File: config.mk
export PLATFORM = ihp-sg13g2
export DESIGN_NAME = ram_bank_arbiter
export DESIGN_NICKNAME = d
export VERILOG_FILES = /design/src/rtl/ram_bank_pkg.sv /design/src/rtl/ram_bank_arbiter_rr_arbiter.sv /design/src/rtl/ram_bank_arbiter.sv
export SDC_FILE = /design/constraint.sdc
export NUM_CORES = 1
export LEC_CHECK = 0
export BUFFER_PORTS_ARGS = -buffer_cell sg13g2_buf_2
export CELL_PAD_IN_SITES_DETAIL_PLACEMENT = 1
export CELL_PAD_IN_SITES_GLOBAL_PLACEMENT = 2
export CORE_MARGIN = 18
export CORE_UTILIZATION = 17
export DETAILED_ROUTE_END_ITERATION = 6
export PLACE_DENSITY = 0.81
export SLEW_MARGIN = 20
export SYNTH_ARGS = -nofsm -noshare
export SYNTH_HDL_FRONTEND = slang
export SYNTH_HIERARCHICAL = 1
export SYNTH_SLANG_ARGS = --single-unit
File: constraint.sdc
create_clock -name clk -period 0.83 [get_ports clk]
set_input_delay 0.083 -clock clk [delete_from_list [all_inputs] [get_ports clk]]
set_output_delay 0.083 -clock clk [all_outputs]
set_load 0.02 [all_outputs]
File: src/rtl/ram_bank_pkg.sv
// Shared defaults and helpers for the RAM bank arbiter slice.
// Holds the default bank geometry and the ceiling-log2 helper that sizes
// the round-robin pointers.
package ram_bank_pkg;

    localparam int ADDR_BIT_DEF   = 3;
    localparam int DATA_BIT_DEF   = 16;
    localparam int MEM_HEIGHT_DEF = 8;

    // Ceiling log2; the requester count is at least 2, so the result is >= 1.
    function automatic int clog2(input int value);
        int w;
        w = 0;
        for (int v = value - 1; v > 0; v = v >> 1) begin
            w = w + 1;
        end
        return w;
    endfunction

endpackage

File: src/rtl/ram_bank_arbiter_rr_arbiter.sv
// Combinational round-robin arbiter.
// Ports:
//   req - request vector, bit i belongs to requester i
//   ptr - priority pointer; the search starts at this index and wraps
//   gnt - one-hot grant (all zero when no request is pending)
module rr_arbiter #(
    parameter int N  = 2,
    parameter int PW = 1
) (
    input  logic [N-1:0]  req,
    input  logic [PW-1:0] ptr,
    output logic [N-1:0]  gnt
);

    localparam logic [N-1:0] ONE = {{(N-1){1'b0}}, 1'b1};

    logic [N-1:0] rot_s;
    logic [N-1:0] pick_s;

    // Rotate requests so the pointer lands on bit 0, keep the lowest set bit,
    // then rotate the winner back into requester order.
    always_comb begin
        rot_s  = N'({req, req} >> ptr);
        pick_s = rot_s & (~rot_s + ONE);
        gnt    = N'(({pick_s, pick_s} << ptr) >> N);
    end

endmodule

File: src/rtl/ram_bank_arbiter.sv
// Shares one registered-read RAM bank between NUM_REQ requesters.
// Independent round-robin arbiters on the write and read ports allow one
// write and one read to issue in the same cycle. Read data returns one cycle
// after the grant with a one-hot rsp_valid. Out-of-range addresses are
// granted but never reach the bank (wr_err / rsp_err flag them).
// Ports:
//   clk, rst                    - clock, synchronous active-high reset
//   wr_req/wr_addr/wr_data      - per-requester write requests (flattened)
//   wr_gnt, wr_err              - one-hot write grant, dropped-write flag
//   rd_req/rd_addr              - per-requester read requests (flattened)
//   rd_gnt                      - one-hot read grant
//   rsp_valid/rsp_data/rsp_err  - read response, one cycle after rd_gnt
//   bank_*                      - bank control, addresses, data; bank_d_r in
module ram_bank_arbiter
    import ram_bank_pkg::*;
#(
    parameter int NUM_REQ    = 2,
    parameter int ADDR_BIT   = ADDR_BIT_DEF,
    parameter int DATA_BIT   = DATA_BIT_DEF,
    parameter int MEM_HEIGHT = MEM_HEIGHT_DEF
) (
    input  logic                         clk,
    input  logic                         rst,
    input  logic [NUM_REQ-1:0]           wr_req,
    input  logic [NUM_REQ*ADDR_BIT-1:0]  wr_addr,
    input  logic [NUM_REQ*DATA_BIT-1:0]  wr_data,
    output logic [NUM_REQ-1:0]           wr_gnt,
    input  logic [NUM_REQ-1:0]           rd_req,
    input  logic [NUM_REQ*ADDR_BIT-1:0]  rd_addr,
    output logic [NUM_REQ-1:0]           rd_gnt,
    output logic [NUM_REQ-1:0]           rsp_valid,
    output logic [DATA_BIT-1:0]          rsp_data,
    output logic                         rsp_err,
    output logic                         wr_err,
    output logic                         bank_en,
    output logic                         bank_we,
    output logic                         bank_re,
    output logic [ADDR_BIT-1:0]          bank_addr_w,
    output logic [DATA_BIT-1:0]          bank_d_w,
    output logic [ADDR_BIT-1:0]          bank_addr_r,
    input  logic [DATA_BIT-1:0]          bank_d_r
);

    localparam int PTR_BIT = clog2(NUM_REQ);
    // One extra bit so MEM_HEIGHT == 2**ADDR_BIT is representable.
    localparam logic [ADDR_BIT:0] MEM_LIMIT = (ADDR_BIT+1)'(MEM_HEIGHT);

    logic [PTR_BIT-1:0] wptr_q, wptr_d;
    logic [PTR_BIT-1:0] rptr_q, rptr_d;
    logic [NUM_REQ-1:0] rsp_valid_q, rsp_valid_d;
    logic               rsp_err_q, rsp_err_d;

    logic [NUM_REQ-1:0] wr_arb_s, rd_arb_s;
    logic               wr_in_range_s, rd_in_range_s;

    rr_arbiter #(.N(NUM_REQ), .PW(PTR_BIT)) u_wr_arb (
        .req (wr_req),
        .ptr (wptr_q),
        .gnt (wr_arb_s)
    );

    rr_arbiter #(.N(NUM_REQ), .PW(PTR_BIT)) u_rd_arb (
        .req (rd_req),
        .ptr (rptr_q),
        .gnt (rd_arb_s)
    );

    // Grants, bank muxing, range checks and next-state for the pointers.
    always_comb begin
        wr_gnt      = rst ? {NUM_REQ{1'b0}} : wr_arb_s;
        rd_gnt      = rst ? {NUM_REQ{1'b0}} : rd_arb_s;
        bank_addr_w = {ADDR_BIT{1'b0}};
        bank_d_w    = {DATA_BIT{1'b0}};
        bank_addr_r = {ADDR_BIT{1'b0}};
        wptr_d      = wptr_q;
        rptr_d      = rptr_q;
        for (int i = 0; i < NUM_REQ; i++) begin
            if (wr_gnt[i]) begin
                bank_addr_w = wr_addr[i*ADDR_BIT +: ADDR_BIT];
                bank_d_w    = wr_data[i*DATA_BIT +: DATA_BIT];
                wptr_d      = (i == NUM_REQ - 1) ? {PTR_BIT{1'b0}} : PTR_BIT'(i + 1);
            end else begin
                wptr_d = wptr_d;
            end
            if (rd_gnt[i]) begin
                bank_addr_r = rd_addr[i*ADDR_BIT +: ADDR_BIT];
                rptr_d      = (i == NUM_REQ - 1) ? {PTR_BIT{1'b0}} : PTR_BIT'(i + 1);
            end else begin
                rptr_d = rptr_d;
            end
        end
        wr_in_range_s = ({1'b0, bank_addr_w} < MEM_LIMIT);
        rd_in_range_s = ({1'b0, bank_addr_r} < MEM_LIMIT);
        bank_we       = (|wr_gnt) & wr_in_range_s;
        bank_re       = (|rd_gnt) & rd_in_range_s;
        bank_en       = bank_we | bank_re;
        wr_err        = (|wr_gnt) & ~wr_in_range_s;
        rsp_valid_d   = rd_gnt;
        rsp_err_d     = (|rd_gnt) & ~rd_in_range_s;
    end

    // Pointer and response-tracking registers.
    always_ff @(posedge clk) begin
        if (rst) begin
            wptr_q      <= {PTR_BIT{1'b0}};
            rptr_q      <= {PTR_BIT{1'b0}};
            rsp_valid_q <= {NUM_REQ{1'b0}};
            rsp_err_q   <= 1'b0;
        end else begin
            wptr_q      <= wptr_d;
            rptr_q      <= rptr_d;
            rsp_valid_q <= rsp_valid_d;
            rsp_err_q   <= rsp_err_d;
        end
    end

    // Response outputs. Gated by rst so a read granted just before reset
    // never surfaces; data comes straight from the bank's registered output.
    always_comb begin
        rsp_valid = rst ? {NUM_REQ{1'b0}} : rsp_valid_q;
        rsp_err   = ~rst & rsp_err_q;
        if ((|rsp_valid) && !rsp_err_q) begin
            rsp_data = bank_d_r;
        end else begin
            rsp_data = {DATA_BIT{1'b0}};
        end
    end

endmodule
File: ihp-sg13g2_excerpts/config.mk
# Some lines of ihp-sg13g2/config.mk
# The design's config.mk overrides what is set with ?=.
export DONT_USE_CELLS += \
sg13g2_lgcp_1 \
sg13g2_sighold \
sg13g2_slgcp_1 \
sg13g2_dfrbp_2
export CORE_MARGIN ?= 17.5
export PLACE_DENSITY ?= 0.65
export MIN_ROUTING_LAYER    ?= Metal2
export MAX_ROUTING_LAYER    ?= Metal5
File: ihp-sg13g2_excerpts/tech.lef
# Some lines of ihp-sg13g2/lef/sg13g2_tech.lef
LAYER Metal2
  TYPE ROUTING ;
  DIRECTION VERTICAL ;
  PITCH 0.48 ;
  WIDTH 0.20 ;
END Metal2
LAYER Metal3
  TYPE ROUTING ;
  DIRECTION HORIZONTAL ;
  PITCH 0.42 ;
  WIDTH 0.20 ;
END Metal3
LAYER Metal4
  TYPE ROUTING ;
  DIRECTION VERTICAL ;
  PITCH 0.48 ;
  WIDTH 0.20 ;
END Metal4
LAYER Metal5
  TYPE ROUTING ;
  DIRECTION HORIZONTAL ;
  PITCH 0.42 ;
  WIDTH 0.20 ;
END Metal5
# Some lines of ihp-sg13g2/lef/sg13g2_stdcell.lef
SITE CoreSite
  CLASS CORE ;
  SIZE 0.48 BY 3.78 ;
END CoreSite
File: ihp-sg13g2_excerpts/setRC.tcl
# Some lines of ihp-sg13g2/setRC.tcl
# Resistance in kohm and capacitance in pF, per um of wire. Final timing uses extracted values instead.
set_layer_rc -layer Metal2 -resistance 2.53519E-03 -capacitance 1.69121E-04
set_layer_rc -layer Metal3 -resistance 1.54329E-03 -capacitance 1.82832E-04
set_layer_rc -layer Metal4 -resistance 6.31424E-04 -capacitance 1.66454E-04
set_layer_rc -layer Metal5 -resistance 6.84051E-04 -capacitance 8.57431E-05
set_wire_rc -signal -resistance 2.07259E-03 -capacitance 1.73072E-04
set_wire_rc -clock -resistance 2.48603E-03 -capacitance 1.44812E-04
File: ihp-sg13g2_excerpts/cells.lib
/* An excerpt, not the whole library; the values are those that the flow read. Cells: for some kinds
   of gate, the type with the most total area after synthesis (run 1). Some cells of the worst setup
   path after synthesis (run 1) are included. Some of that path's arcs have their delay table, in
   full. The other tables are samples, cut to their first index points. Other cells, attributes and
   tables are omitted. */
/* ihp-sg13g2/lib/sg13g2_stdcell_typ_1p20V_25C.lib */
library (sg13g2_stdcell_typ_1p20V_25C) {
  delay_model : table_lookup;
  capacitive_load_unit (1,pf);
  leakage_power_unit : "1pW";
  time_unit : "1ns";
  voltage_unit : "1V";
  nom_temperature : 25;
  nom_voltage : 1.2;
  operating_conditions (sg13g2_stdcell_typ_1p20V_25C) {
    process : 1;
    temperature : 25;
    voltage : 1.2;
  }
  power_lut_template (POWER_7x7ds1) {
    variable_1 : input_transition_time;
    variable_2 : total_output_net_capacitance;
  }
  lu_table_template (TIMING_DELAY_7x7ds1) {
    variable_1 : input_net_transition;
    variable_2 : total_output_net_capacitance;
  }
  cell (sg13g2_a21oi_1) {
    area : 9.072;
    cell_leakage_power : 114.477;
    pin (Y) {
      direction : "output";
      function : "!((A1*A2)+B1)";
      timing () {
        related_pin : "A1";
        timing_sense : negative_unate;
        timing_type : combinational;
        cell_rise (TIMING_DELAY_7x7ds1) {
          index_1 ("0.0186, 0.0966, 0.174, 0.3294, 0.6408, 1.263, 2.5074");
          index_2 ("0.001, 0.0234, 0.039, 0.0648, 0.108, 0.18, 0.3");
          values ( \
            "0.0469102, 0.178703, 0.268736, 0.417645, 0.666346, 1.08112, 1.77306", \
            "0.0726478, 0.211162, 0.301619, 0.450773, 0.700058, 1.11469, 1.80719", \
            "0.0867366, 0.238452, 0.33006, 0.479457, 0.728737, 1.14493, 1.8359", \
            "0.104241, 0.286579, 0.384197, 0.536899, 0.787412, 1.20277, 1.8944", \
            "0.123357, 0.362764, 0.476565, 0.644055, 0.90416, 1.32262, 2.015", \
            "0.142695, 0.469674, 0.613915, 0.814119, 1.10644, 1.5496, 2.25152", \
            "0.167298, 0.610371, 0.806202, 1.06678, 1.42268, 1.93598, 2.69387" \
          );
        }
      }
      internal_power () {
        related_pin : "B1";
        rise_power (POWER_7x7ds1) {
          index_1 ("0.0186, 0.0966, 0.174");
          index_2 ("0.001, 0.0234");
          values ( \
            "0.00220478, 0.00264468", \
            "0.00214634, 0.00240001", \
            "0.00229774, 0.00232475" \
          );
        }
      }
    }
    pin (A1) {
      direction : "input";
      capacitance : 0.00301392;
    }
    pin (A2) {
      direction : "input";
      capacitance : 0.00304949;
    }
    pin (B1) {
      direction : "input";
      capacitance : 0.00287829;
    }
  }
  cell (sg13g2_and2_1) {
    area : 9.072;
    pin (X) {
      direction : "output";
      function : "(A*B)";
      timing () {
        related_pin : "B";
        timing_sense : positive_unate;
        timing_type : combinational;
        cell_rise (TIMING_DELAY_7x7ds1) {
          index_1 ("0.0186, 0.0966, 0.174, 0.3294, 0.6408, 1.263, 2.5074");
          index_2 ("0.001, 0.0234, 0.039, 0.0648, 0.108, 0.18, 0.3");
          values ( \
            "0.0708644, 0.139707, 0.183297, 0.254913, 0.374553, 0.573992, 0.906072", \
            "0.101782, 0.171414, 0.21506, 0.286705, 0.406499, 0.60576, 0.938076", \
            "0.12286, 0.19369, 0.237393, 0.309169, 0.428788, 0.628273, 0.960245", \
            "0.153264, 0.226618, 0.270243, 0.341977, 0.461873, 0.661303, 0.993491", \
            "0.194895, 0.275986, 0.319144, 0.390797, 0.510158, 0.709518, 1.04161", \
            "0.249501, 0.343695, 0.388548, 0.460117, 0.57928, 0.778562, 1.11102", \
            "0.321032, 0.436225, 0.485923, 0.559083, 0.679413, 0.879465, 1.2122" \
          );
        }
      }
    }
    pin (A) {
      direction : "input";
      capacitance : 0.00254256;
    }
    pin (B) {
      direction : "input";
      capacitance : 0.00253612;
    }
  }
  cell (sg13g2_buf_8) {
    area : 23.5872;
    cell_leakage_power : 692.69;
    pin (X) {
      direction : "output";
      function : "A";
    }
    pin (A) {
      direction : "input";
      capacitance : 0.00856578;
    }
  }
  cell (sg13g2_dfrbpq_1) {
    area : 48.9888;
    cell_leakage_power : 510.516;
    pin (Q) {
      direction : "output";
      function : "IQ";
    }
    pin (CLK) {
      direction : "input";
      capacitance : 0.00276968;
    }
    pin (D) {
      direction : "input";
      capacitance : 0.00141962;
    }
    pin (RESET_B) {
      direction : "input";
      capacitance : 0.00508666;
    }
    ff (IQ,IQN) {
      clear : "RESET_B'";
      clocked_on : "CLK";
      next_state : "D";
    }
  }
  cell (sg13g2_nand3b_1) {
    area : 12.7008;
    cell_leakage_power : 134.524;
    pin (Y) {
      direction : "output";
      function : "!(!A_N*B*C)";
      internal_power () {
        related_pin : "C";
        rise_power (POWER_7x7ds1) {
          index_1 ("0.0186, 0.0966");
          index_2 ("0.001, 0.0234, 0.039");
          values ( \
            "0.0024699, 0.00248709, 0.0024511", \
            "0.00226343, 0.00238221, 0.00236495" \
          );
        }
      }
    }
    pin (A_N) {
      direction : "input";
      capacitance : 0.00222256;
    }
    pin (B) {
      direction : "input";
      capacitance : 0.00297309;
    }
    pin (C) {
      direction : "input";
      capacitance : 0.00298984;
    }
  }
}
# After elaboration in Yosys (flattened, before gate mapping)
# Cells that the tools add are included.
# totals
regBits	4
latchBits	0
ramBits	0
mem_bits_ro	0
in_bits	66
out_inout_bits	49
memories	0
# op_classes
add_sub_neg	2
n_mul	0
div_mod_pow	0
order_cmp	0
n_eq_ne	0
shifts	4
mux	10
n_bitwise	5
n_reduce_logical	5
# op_table
operator	n
2-to-1 mux 16 bit	3
2-to-1 mux 3 bit	4
OR reduction 2 bit	5
left shift 4 x 1 -> 4 bit	2
>> shifter 4 x 1 -> 2 bit	2
2-to-1 mux 2 bit	3
adder 2 x 1 -> 2 bit, second input constant	2
bitwise AND 2 bit	2
NOT 2 bit	2
OR 1 bit	1

# Logic depth before layout (Yosys ltp)
# Gate-level depths: netlist (run 1).
# logic_depth
depth_word	8
mapped_depth	5
ltp_nobuf	4

# Hierarchy
# The synthesis (run 1) kept the hierarchy.
# by_module_without_submodules
mod	n_inst	cells_per_inst	area_per_inst_um2	seq_area_each_um2
ram_bank_arbiter	1	138	1509.6	196.0
rr_arbiter	2	4	32.7	0.0

# Worst setup path before layout (run 1)
# OpenSTA, ideal clock, no wires.
# synth_timing
kind	register to output
start	register wptr_q
end	output bank_d_w[0]
arrival_time_ns	0.748
t_required_ns	0.747
setup_slack_ns	-0.001
stages_incl_launch_ff	6
path_cell_list	dfrbpq_1 -> nand2b_1 -> and2_1 -> buf_2 -> nand2_1 -> a21oi_1
# synth_lines
element	line_no	text
start, declared	ram_bank_arbiter.sv:48	logic [PTR_BIT-1:0] wptr_q, wptr_d;
start signal, assigned	ram_bank_arbiter.sv:105	wptr_q <= {PTR_BIT{1'b0}};
start signal, assigned	ram_bank_arbiter.sv:110	wptr_q <= wptr_d;
>> shifter 4 x 1 -> 2 bit	ram_bank_arbiter_rr_arbiter.sv:23	rot_s = N'({req, req} >> ptr);
NOT 2 bit	ram_bank_arbiter_rr_arbiter.sv:24	pick_s = rot_s & (~rot_s + ONE);
adder 2 x 1 -> 2 bit	ram_bank_arbiter_rr_arbiter.sv:24	
bitwise AND 2 bit	ram_bank_arbiter_rr_arbiter.sv:24	
left shift 4 x 1 -> 4 bit (*)	ram_bank_arbiter_rr_arbiter.sv:25	gnt = N'(({pick_s, pick_s} << ptr) >> N);
named net wr_arb_s[1]	ram_bank_arbiter.sv:53	logic [NUM_REQ-1:0] wr_arb_s, rd_arb_s;
2-to-1 mux 2 bit (*)	ram_bank_arbiter.sv:70	wr_gnt = rst ? {NUM_REQ{1'b0}} : wr_arb_s;
2-to-1 mux 16 bit (*)	ram_bank_arbiter.sv:78	if (wr_gnt[i]) begin
end, declared	ram_bank_arbiter.sv:39	output logic [DATA_BIT-1:0] bank_d_w,
# The timed path passes the listed nets; every way through them passes the cells marked *.

# Worst setup path after layout (run 1)
# layout_timing
start	register wptr_q
end	output bank_en
# layout_between
elab_chain_len	8
# layout_lines
element	line_no	text
>> shifter 4 x 1 -> 2 bit	ram_bank_arbiter_rr_arbiter.sv:23	
NOT 2 bit	ram_bank_arbiter_rr_arbiter.sv:24	
adder 2 x 1 -> 2 bit	ram_bank_arbiter_rr_arbiter.sv:24	
bitwise AND 2 bit	ram_bank_arbiter_rr_arbiter.sv:24	
left shift 4 x 1 -> 4 bit (*)	ram_bank_arbiter_rr_arbiter.sv:25	
named net wr_arb_s[1]	ram_bank_arbiter.sv:53	
2-to-1 mux 2 bit (*)	ram_bank_arbiter.sv:70	
OR reduction 2 bit (*)	--	
OR 1 bit (*)	ram_bank_arbiter.sv:96	bank_en = bank_we | bank_re;
end, declared	ram_bank_arbiter.sv:35	output logic bank_en,
# Marked as above.

# Cells and area after synthesis (run 1), for the excerpt's cell types
# synth_cells_by_type
cell_type	n	area_um2
nand3b_1	22	279.4
a21oi_1	25	226.8
dfrbpq_1	4	196.0
buf_8	8	188.7
and2_1	2	18.1
types not in the excerpt (12)	85	665.9
all cells	146	1574.9

# Worst setup path after synthesis (run 1), arc by arc
# OpenSTA, ideal clock, no wires.
# synth_path_start
kind	register to output
launch_clock_arrival_ns	0.0000
# synth_arcs
cell_type	pins	edges	input_slew_ns	fanout	load_cap_pF	arc_delay_ns	out_arrival_ns
dfrbpq_1	CLK -> Q	rise -> rise	0.0000	3	0.0083	0.1685	0.1685
nand2b_1	A_N -> Y	rise -> rise	0.0451	1	0.0026	0.0681	0.2366
and2_1	B -> X	rise -> rise	0.0242	5	0.0250	0.1465	0.3830
buf_2	A -> X	rise -> rise	0.1115	10	0.0293	0.1423	0.5253
nand2_1	A -> Y	rise -> fall	0.0721	1	0.0030	0.0555	0.5808
a21oi_1	A1 -> Y	fall -> rise	0.0400	1	0.0200	0.1673	0.7482
# synth_path_end
arrival_time_ns	0.7482
t_required_ns	0.7470
setup_slack_ns	-0.0012

==> reports/metrics.yaml, run 1 <==
critical_path:
  cp-endpoint: "bank_en"
  cpMostUsedCell: "buf_16"
  rrSetupSlack_ps: 50
  cp.required_ps: 750
  crit_chain: "nand2b_1 -> and2_2 -> buf_16 -> buf_16 -> buf_2 -> nor2_2 -> a21oi_2 -> buf_8"
  start_kind: "flip-flop"
  cp_num_buf_inv: 4
  rr_worst_depth: 5
  timing.rr.start: "rptr_q$_SDFFE_PP0P_"
  crit_cells: 8
  crit_fanout: 8
  cp-startpoint: "wptr_q$_SDFFE_PP0P_"
  critPathKind: "reg -> out"
  r2r-end: "rsp_valid_q[0]$_SDFF_PP0_"
  crit_path_top_delay_cell: "dfrbpq_1"
  cp_slowest_stage_delay_ps: 170
  cp_top_family: "buffers and inverters"
  cp.arrival_ps: 1010
  cp-end-kind: "output pin"
cells_and_area:
  antenna_cells: 0
  n_fill_cell: 716
  drive_above_1_share_pct: 63.1
  nets: 355
  area_growth_pct: 117
global_routing:
  first_global_vias: 1371
  overflow: 0
  grt_use_total_pct: 5.38
  antenna_found_initial: 0
  grt_pass1_wl_um: 10400
  grt_start_max_net_pins: 9
status:
  failed_checks: "negative setup slack"
  status: "finished, violations left"
worst_hold_path:
  hold_class: "in -> reg"
floorplan:
  die-height_um: 132
  well_tap_count: 0
  design.core.area_um2: 9070
  rows: 25
  ioPinCount: 115
  dieArea_um2: 17500
  die_width_um: 132
  start_util_pct: 17.4
timing:
  finalSetupTns_ps: -5830
  max_freq_mhz: 915
  drv_fanout: 0
  period_share_pct: 132
  worst_pin_slew_ps: 196
  hold_violations: 0
  rsz0062_at_grt: "yes"
  finClkSkew_ps: 5.36
  slew_headroom_pct: 92.2
  drv_slew: 0
  setup_violations: 35
  layout_setup_ws_ps: -263
  final.min_clock_period_ps: 1090
place:
  dp_hpwl_um: 6050
  gp_congestion: 0.568
  dp_worst_setup_slack_ps: -98.1
  io_buffers: 112
synth:
  yosysTopAreaCell: "nand3b_1"
  synth_commonest_cells: "a21oi_1 (25), nand2_1 (22), nand3b_1 (22)"
  ys_top_cells_by_area: "nand3b_1 (18%), a21oi_1 (14%), dfrbpq_1 (12%), buf_8 (12%), nor3_1 (10%)"
  ys_ff_latch: 4
  ys.flop_type: "dfrbpq_1"
  ys_warn_count: 5
  synth-seq-area-share_pct: 12.4
  synth_cell_types: 17
  syn_avg_cell_area_um2: 10.8
  synthCells: 146
  syn_area_um2: 1570
  yosysMostFrequentCell: "a21oi_1"
  synth_top_area_share_pct: 17.7
clock_tree:
  cts_tree: "done"
  clockBufferDepth: 2
  cts_root_buf: "buf_4"
  cts_buffers: 3
  clock_latency_ps: 160
  clk_pin_slew_ps: 30
  cts.htree.levels: 1
  cts_sinks: 4
power:
  vdd_drop_max_v: 0.00483
  power.total_w: 0.00121
  pwr_density_cell_nw_per_um2: 355
  leakagePower_nw: 354
detailed_routing:
  wire_per_inst_um: 25.9
  antenna_left: 0
  drc: 0
  wirelength_um: 7450
  route.vias.total: 1349
  dr.pass1.iters: 4
  drt_iter0_markers: 67
  vias_per_cell: 4.70
run:
  maxCapViolCount: 0
## registers in the layout, indices dropped and copies added, names as in the netlist
signal and count:
rsp_valid_q 2, wptr_q 1, rptr_q 1
## timing repair
action,in CTS,in global routing
setup buffers,5,5
gates resized for setup,24,37
setup endpoints to repair,42,47
pin swaps,26,11
hold buffers,0,0
endpoints found under the hold margin,0,0
## worst min-delay path, cell delays in order
cell	delay, ps
buf_2	60
a21oi_2	60
buf_8	80
nor2_1	50
nor3_1	40
## cells in the final DEF, fill, tap and decap left out, types with 4 or more instances in the layout
cell type,netlist,routed
buf_1,2,14
buf_4,3,5
nand2_1,22,22
buf_8,8,23
tiehi,1,4
nand3b_1,22,22
inv_1,18,18
nor2_2,1,5
nor2b_1,8,5
buf_2,3,107
a21oi_2,0,14
buf_16,0,4
a21oi_1,25,11
nor3_2,0,15
## layer usage
| metal | vias to the layer above | wire length, µm | GRT usage [%] |
|---|---|---|---|
| Metal3 | 8 | 2830 | 7.72 |
| Metal5 | - | 0 | 0 |
| Metal4 | 0 | 71 | 0 |
| Metal2 | 587 | 4540 | 14.7 |
| Metal1 | 754 | - | - |
## logic make-up (layout without fill, tap and decap cells)
logic type | after synthesis | after routing | share of synthesized area [%]
other cells | 2 | 6 | 0.922
compound gates | 25 | 25 | 14.4
simple gates | 81 | 81 | 48.6
buf+inv | 34 | 171 | 23.6
flops | 4 | 4 | 12.4
## where the power goes
group	switching, W	internal (W)
combinational	0.000320	0.000411
sequential	0.00000427	0.000278
clock	0.0000687	0.000132
total	0.000393	0.000821
## through the flow
step / util (%) / instances / hold WS (ps) / instance area [µm²]
after floorplan: - / 150 / 212 / 1660
after global placement: 31.0 / 274 / 373 / 2810
after detailed placement: 31.0 / 274 / 378 / 2810
after CTS: 34.1 / 282 / 252 / 3090
after global routing: 37.7 / 287 / 286 / 3420
final: 37.7 / 287 / 257 / 3420
## how the worst min path moves through the flow
stage                     slack, ps  depth (start not counted)                 from             endpoint
after global placement          370                          3  rptr_q$_SDFFE_PP0P_  rptr_q$_SDFFE_PP0P_
after CTS                       250                          5            wr_req[1]  wptr_q$_SDFFE_PP0P_
after global routing            290                          5            wr_req[1]  wptr_q$_SDFFE_PP0P_
after detailed placement        380                          4          bank_d_r[1]          rsp_data[1]
after floorplan                 210                          2                  rst  wptr_q$_SDFFE_PP0P_
final                           260                          5            wr_req[1]  wptr_q$_SDFFE_PP0P_
## final cells by class
cell class	count	area (µm²)	area share, %
repair buffers	150	1830	53.4
multi-input cells	106	1210	35.3
flip-flops and latches	4	201	5.89
inverters	18	98.0	2.87
clock buffers	3	43.5	1.27
tie cells	6	43.5	1.27
(Power assumes the default switching activity.)
==> inputs of run 2 (changes only) <==
--- a/config.mk
+++ b/config.mk
@@ -6,12 +6,12 @@
 export NUM_CORES = 1
 export LEC_CHECK = 0
 export BUFFER_PORTS_ARGS = -buffer_cell sg13g2_buf_2
-export CELL_PAD_IN_SITES_DETAIL_PLACEMENT = 1
-export CELL_PAD_IN_SITES_GLOBAL_PLACEMENT = 2
+export CELL_PAD_IN_SITES_DETAIL_PLACEMENT = 0
+export CELL_PAD_IN_SITES_GLOBAL_PLACEMENT = 1
 export CORE_MARGIN = 18
-export CORE_UTILIZATION = 17
+export CORE_UTILIZATION = 23
 export DETAILED_ROUTE_END_ITERATION = 6
-export PLACE_DENSITY = 0.81
+export PLACE_DENSITY = 0.8
 export SLEW_MARGIN = 20
 export SYNTH_ARGS = -nofsm -noshare
 export SYNTH_HDL_FRONTEND = slang
==> constraint.sdc (replaced) <==
create_clock -name clk -period 0.83 [get_ports clk]
set_input_delay 0.083 -clock clk [delete_from_list [all_inputs] [get_ports clk]]
set_output_delay 0.083 -clock clk [all_outputs]
set_load 0.01 [all_outputs]
==> run 2 against run 1 <==
The run still ends with negative setup slack unresolved. Via count shrank 7.3%. Final cell count fell by 3.1%. Sequential share of layout area rose by 1.1 points. Flip-flop and latch count is the same. Largest power group unchanged. Highest routed layer unchanged.
==> reports/metrics.yaml, run 2 (synthesized netlist as in run 1, its figures left out) <==
global_routing:
  grt_pass1_wl_um: 8600  # -17%
  first_global_vias: 1275  # -7.0%
  antenna_found_initial: 0  # unchanged
  grt_start_max_net_pins: 9  # unchanged
  overflow: 0  # unchanged
  grt_use_total_pct: 5.45  # +0.073 points
power:
  seq_power_share_pct: 28.7  # +5.5 points
  power.total_w: 0.000978  # -19%
  vdd_drop_max_v: 0.00294  # -39%
  leakagePower_nw: 245  # -31%
  switching_share_pct: 29.1  # -3.2 points
  p_int_w: 0.000693  # -16%
  p_comb_share_pct: 52.4  # -7.9 points
  pwr_density_cell_nw_per_um2: 342  # -3.6%
  pwr-share-clk_pct: 18.9  # +2.4 points
  netSwitchingPower_w: 0.000285  # -28%
clock_tree:
  cts.htree.levels: 1  # unchanged
  holdBufCountCts: 0  # unchanged
  clockBufferDepth: 2  # unchanged
  clock_latency_ps: 150  # about the same
  cts_sinks: 4  # unchanged
  cts_tree: "done"
  clk_pin_slew_ps: 30  # about the same
  cts_root_buf: "buf_4"
  cts_buffers: 3  # unchanged
timing:
  drv_slew: 0  # unchanged
  slew_headroom_pct: 92.2  # about the same
  period_share_pct: 128  # -3.5 points
  hold_violations: 0  # unchanged
  layout_setup_ws_ps: -234  # +29.1 ps
  finClkSkew_ps: 3.11  # -2.25 ps
  finalSetupTns_ps: -4770  # +1070 ps
  worst_pin_slew_ps: 195  # -1.62 ps
  final.min_clock_period_ps: 1060  # -29.1 ps
  setup_violations: 28  # -20%
  rsz0062_at_grt: "yes"
  max_freq_mhz: 940  # +2.7%
  drv_fanout: 0  # unchanged
floorplan:
  design.core.area_um2: 6520  # -28%
  ioPinCount: 115  # unchanged
  die-height_um: 119  # -10%
  start_util_pct: 24.2  # +6.8 points
  die_width_um: 119  # -10%
  rows: 21  # -16%
  well_tap_count: 0  # unchanged
  dieArea_um2: 14100  # -19%
critical_path:
  cp.arrival_ps: 980  # -30 ps
  r2r-end: "rsp_valid_q[1]$_SDFF_PP0_"
  cp-startpoint: "wptr_q$_SDFFE_PP0P_"
  start_kind: "flip-flop"
  cp-end-kind: "output pin"
  cp-endpoint: "bank_d_w[9]"
  rrSetupSlack_ps: 60  # about the same
  critPathKind: "reg -> out"
  rr_worst_depth: 5  # unchanged
  cp.required_ps: 750  # about the same
  crit_fanout: 8  # unchanged
  timing.rr.start: "rptr_q$_SDFFE_PP0P_"
status:
  status: "finished, violations left"
  failed_checks: "negative setup slack"
cells_and_area:
  final_common_cell: "buf_2"
  drive_above_1_share_pct: 56.1  # -7.0 points
  area_growth_pct: 81.3
  largest_reg_flops: 2  # unchanged
  antenna_cells: 0  # unchanged
  post-route-util_pct: 43.8  # +6.2 points
  layout_common_cells: "buf_2 (123), nand2_1 (22), nand3b_1 (22), a21oi_1 (22), inv_1 (18)"
  nets: 346  # -2.5%
  instances_no_fill: 278  # -3.1%
  reg_top3: "rsp_valid_q x2, rptr_q x1, wptr_q x1"
  largest_register: "rsp_valid_q"
detailed_routing:
  vias_per_cell: 4.50  # -4.3%
  wirelength_um: 5980  # -20%
  drt_iter0_markers: 41  # -39%
  wire_per_inst_um: 21.5  # -17%
  dr.pass1.iters: 3  # -1
  drc: 0  # unchanged
  route.vias.total: 1250  # -7.3%
  antenna_left: 0  # unchanged
place:
  gp_congestion: 0.597  # +5.0%
  io_buffers: 112  # unchanged
  dp_cells: 271  # -1.1%
  dp_worst_setup_slack_ps: -167  # -68.6 ps
  dp_hpwl_um: 5200  # -14%
worst_hold_path:
  hold_class: "in -> reg"
run:
  maxCapViolCount: 0  # unchanged
-- run 2: cell types whose count changed in the layout (fill, tap and decap cells not counted), moves of 2 or more --
cell     change
a21oi_1     +11
a21oi_2     -11
buf_1        -2
buf_16       -3
buf_2       +16
buf_8       -19
nor2_1       +2
nor2_2       -2
nor3_1       +3
nor3_2       -3
-- run 2: what timing repair did --
item,CTS,global route
setup buffers,2,3
hold endpoints to repair,0,0
pin swaps,9,5
endpoints found under the setup margin,29,45
resized for setup,15,28
-- run 2: per-layer routing --
metal   part of all wire, %  GRT usage (%)  wire (µm)
Metal5                    0              0          0
Metal4                 0.12              0          7
Metal3                   47           8.83       2790
Metal2                   53           13.5       3180
-- run 2: critical path, cell delays in order, from the launching register on --
cell      delay (ps)
dfrbpq_1         170
nand2b_1          80
and2_2           120
buf_1             90
buf_8             80
nand3b_1          90
a21oi_1           90
buf_2            100
-- run 2: stage by stage --
stage               hold slack, ps  instance area, µm²
finish                         209                2860
global route                   230                2860
CTS                            215                2680
detailed placement             314                2550
global placement               314                2540
floorplan                      212                1600
-- run 2: worst min-delay path by stage --
stage | startpoint | endpoint | cells after the start
3_3_place_gp | rptr_q$_SDFFE_PP0P_ | rptr_q$_SDFFE_PP0P_ | 2
4_1_cts | rst | wptr_q$_SDFFE_PP0P_ | 3
6_report | rst | wptr_q$_SDFFE_PP0P_ | 3
2_1_floorplan | rst | wptr_q$_SDFFE_PP0P_ | 2
5_1_grt | rst | wptr_q$_SDFFE_PP0P_ | 3
3_5_place_dp | rptr_q$_SDFFE_PP0P_ | rptr_q$_SDFFE_PP0P_ | 2
-- run 2: power groups by stage --
stage               sequential, W  combinational (W)  clock, W
floorplan                0.000280           0.000256         0
global placement         0.000281           0.000440         0
detailed placement       0.000281           0.000443         0
CTS                      0.000280           0.000470  0.000188
global route             0.000282           0.000560  0.000200
finish                   0.000281           0.000512  0.000185
-- run 2: area by class of cell --
| cell class | instances | area, µm² |
|---|---|---|
| clock buffers | 3 | 43.5 |
| fillers | 440 | 3660 |
| inverters | 18 | 98.0 |
| multi-input cells | 106 | 1110 |
| flip-flops and latches | 4 | 200 |
| tie cells | 6 | 43.5 |
| repair buffers | 141 | 1360 |
==> inputs of run 3 (changes only) <==
--- a/config.mk
+++ b/config.mk
@@ -8,6 +8,7 @@
 export BUFFER_PORTS_ARGS = -buffer_cell sg13g2_buf_2
 export CELL_PAD_IN_SITES_DETAIL_PLACEMENT = 0
 export CELL_PAD_IN_SITES_GLOBAL_PLACEMENT = 1
+export CORE_ASPECT_RATIO = 1.25
 export CORE_MARGIN = 18
 export CORE_UTILIZATION = 23
 export DETAILED_ROUTE_END_ITERATION = 6
==> run 3 against run 2 <==
Worst hold slack gained 44 ps. Non-clock buffer count grew 2. Sequential share of layout area shrank 0.18 points. Count of clock-buffer cells in the layout is the same. Final cell count grew 0.72%. Worst setup slack gained 18 ps. Fmax grew 1.7%. Clock skew shrank 1.3 ps. Register-to-register slack is essentially flat. Combinational power grew 4%. Utilization shrank 0.26 points. Highest routed layer unchanged. The run still ends with negative setup slack unresolved. Wire length grew 0.52%. Largest power group unchanged.
==> reports/metrics.yaml, run 3 (synthesized netlist as in run 1, its figures left out) <==
cells_and_area:
  final_common_cell: "buf_2"
  antenna_cells: 0  # unchanged
  largest_reg_flops: 2  # unchanged
  post-route-util_pct: 43.6  # -0.26 points
  nets: 348  # +0.58%
  n_fill_cell: 449  # +2.0%
  largest_register: "rsp_valid_q"
  reg_top3: "rsp_valid_q x2, rptr_q x1, wptr_q x1"
  drive_above_1_share_pct: 54.6  # -1.5 points
  area_growth_pct: 84.3
  layout_common_cells: "buf_2 (116), a21oi_1 (23), nand3b_1 (22)"
  instances_no_fill: 280  # +0.72%
  finalInstanceArea_um2: 2900  # +1.7%
timing:
  finClkSkew_ps: 1.78  # -1.33 ps
  final.min_clock_period_ps: 1050  # -17.8 ps
  slew_headroom_pct: 93.6  # +1.4 points
  drv_fanout: 0  # unchanged
  hold_violations: 0  # unchanged
  setup_violations: 28  # unchanged
  layout_setup_ws_ps: -216  # +17.8 ps
  drv_slew: 0  # unchanged
  rsz0062_at_grt: "yes"
  worst_pin_slew_ps: 159  # -35.4 ps
  finalSetupTns_ps: -4640  # +129 ps
  period_share_pct: 126  # -2.1 points
  max_freq_mhz: 956  # +1.7%
place:
  dp_cells: 272  # +0.37%
  dp_hpwl_um: 5230  # +0.68%
  gp_congestion: 0.573  # -4.0%
  placed_cell_area_um2: 2590  # +1.4%
  io_buffers: 112  # unchanged
worst_hold_path:
  min_path_cells: 3  # unchanged
  hold_class: "in -> reg"
power:
  vdd_drop_max_v: 0.00459  # +56%
  pwr_density_cell_nw_per_um2: 341  # -0.39%
  leakagePower_nw: 252  # +2.7%
  power.total_w: 0.000990  # +1.3%
detailed_routing:
  antenna_left: 0  # unchanged
  drt_iter0_markers: 51  # +24%
  wirelength_um: 6010  # +0.52%
  route.vias.total: 1243  # -0.56%
  dr.pass1.iters: 4  # +1
  drc: 0  # unchanged
  vias_per_cell: 4.44  # -1.3%
  wire_per_inst_um: 21.5  # -0.20%
floorplan:
  start_util_pct: 23.6  # -0.53 points
  well_tap_count: 0  # unchanged
  die-height_um: 129  # +8.2%
  die_width_um: 110  # -7.4%
  rows: 24  # +14%
  dieArea_um2: 14100  # +0.26%
  ioPinCount: 115  # unchanged
  design.core.area_um2: 6660  # +2.3%
clock_tree:
  cts.htree.levels: 1  # unchanged
  cts_root_buf: "buf_4"
  clock_latency_ps: 150  # about the same
  cts_sinks: 4  # unchanged
  cts_tree: "done"
  clockBufferDepth: 2  # unchanged
  clk_pin_slew_ps: 30  # about the same
  holdBufCountCts: 0  # unchanged
  cts_buffers: 3  # unchanged
status:
  status: "finished, violations left"
  failed_checks: "negative setup slack"
global_routing:
  grt_use_total_pct: 5.57  # +0.12 points
  grt_start_max_net_pins: 9  # unchanged
  overflow: 0  # unchanged
  grt_pass1_wl_um: 8680  # +0.84%
  antenna_found_initial: 0  # unchanged
  first_global_vias: 1292  # +1.3%
critical_path:
  start_kind: "flip-flop"
  cp.required_ps: 750  # about the same
  crit_chain: "nand2b_1 -> and2_2 -> buf_8 -> buf_8 -> nand2_2 -> a21oi_1 -> buf_2"
  crit_fanout: 8  # unchanged
  rr_worst_depth: 6  # +1
  critPathKind: "reg -> out"
  cp_slowest_stage_delay_ps: 180  # about the same
  cpMostUsedCell: "buf_8"
  cp.arrival_ps: 960  # -20 ps
  crit_path_top_delay_cell: "dfrbpq_1"
  cp-end-kind: "output pin"
run:
  maxCapViolCount: 0  # unchanged
run 3: changes by cell type in the layout (fill, tap and decap cells not counted), moves of 5 or more:
cell / previous run / this run
buf_8: 4 / 10
nor3_2: 12 / 7
buf_2: 123 / 116
nor3_1: 6 / 11
run 3: cell type report:
class                      count  area [µm²]  area share, %
tie                            6        43.5           1.50
multi-input combinational    106        1090           37.4
clock buffer                   3        43.5           1.50
inverter                      18        98.0           3.38
timing repair buffer         143        1430           49.4
sequential                     4         198           6.81
run 3: where the power goes:
group / internal [W] / switching [W]
clock: 0.000131 / 0.0000497
sequential: 0.000276 / 0.00000386
combinational: 0.000303 / 0.000227
run 3: routing by layer:
| metal | track usage, % | wire, µm | up-vias |
|---|---|---|---|
| Metal3 | 8.67 | 2600 | 10 |
| Metal5 | 0 | 0 | - |
| Metal1 | - | - | 739 |
| Metal4 | 0 | 48 | 0 |
| Metal2 | 14.5 | 3360 | 494 |
run 3: critical path: cells and delay by family, from the launching register on:
| kind | cells | cell delay [ps] |
|---|---|---|
| compound gates | 1 | 70 |
| buf+inv | 3 | 290 |
| flops | 1 | 180 |
| simple gates | 3 | 290 |
run 3: what timing repair did:
action / in CTS / in global routing
cloned: 0 / 0
setup buffers: 2 / 3
pin swaps: 19 / 8
setup endpoints to repair: 31 / 37
gates resized for setup: 21 / 18
run 3: stage by stage:
| step | hold WS (ps) | setup WS (ps) |
|---|---|---|
| 2_1_floorplan | 212 | 58.5 |
| 3_3_place_gp | 313 | -70.3 |
| 3_5_place_dp | 318 | -109 |
| 4_1_cts | 259 | -223 |
| 5_1_grt | 283 | -283 |
| 6_report | 254 | -216 |
run 3: path summary, 6_finish.rpt:
path | endpoint | startpoint | slack [ps]
setup / recovery | bank_d_w[8] | wptr_q$_SDFFE_PP0P_ | -220
hold reg to reg | rptr_q$_SDFFE_PP0P_ | rptr_q$_SDFFE_PP0P_ | 370
hold / removal | rsp_valid_q[0]$_SDFF_PP0_ | rst | 250
setup reg to reg | rptr_q$_SDFFE_PP0P_ | rptr_q$_SDFFE_PP0P_ | 50
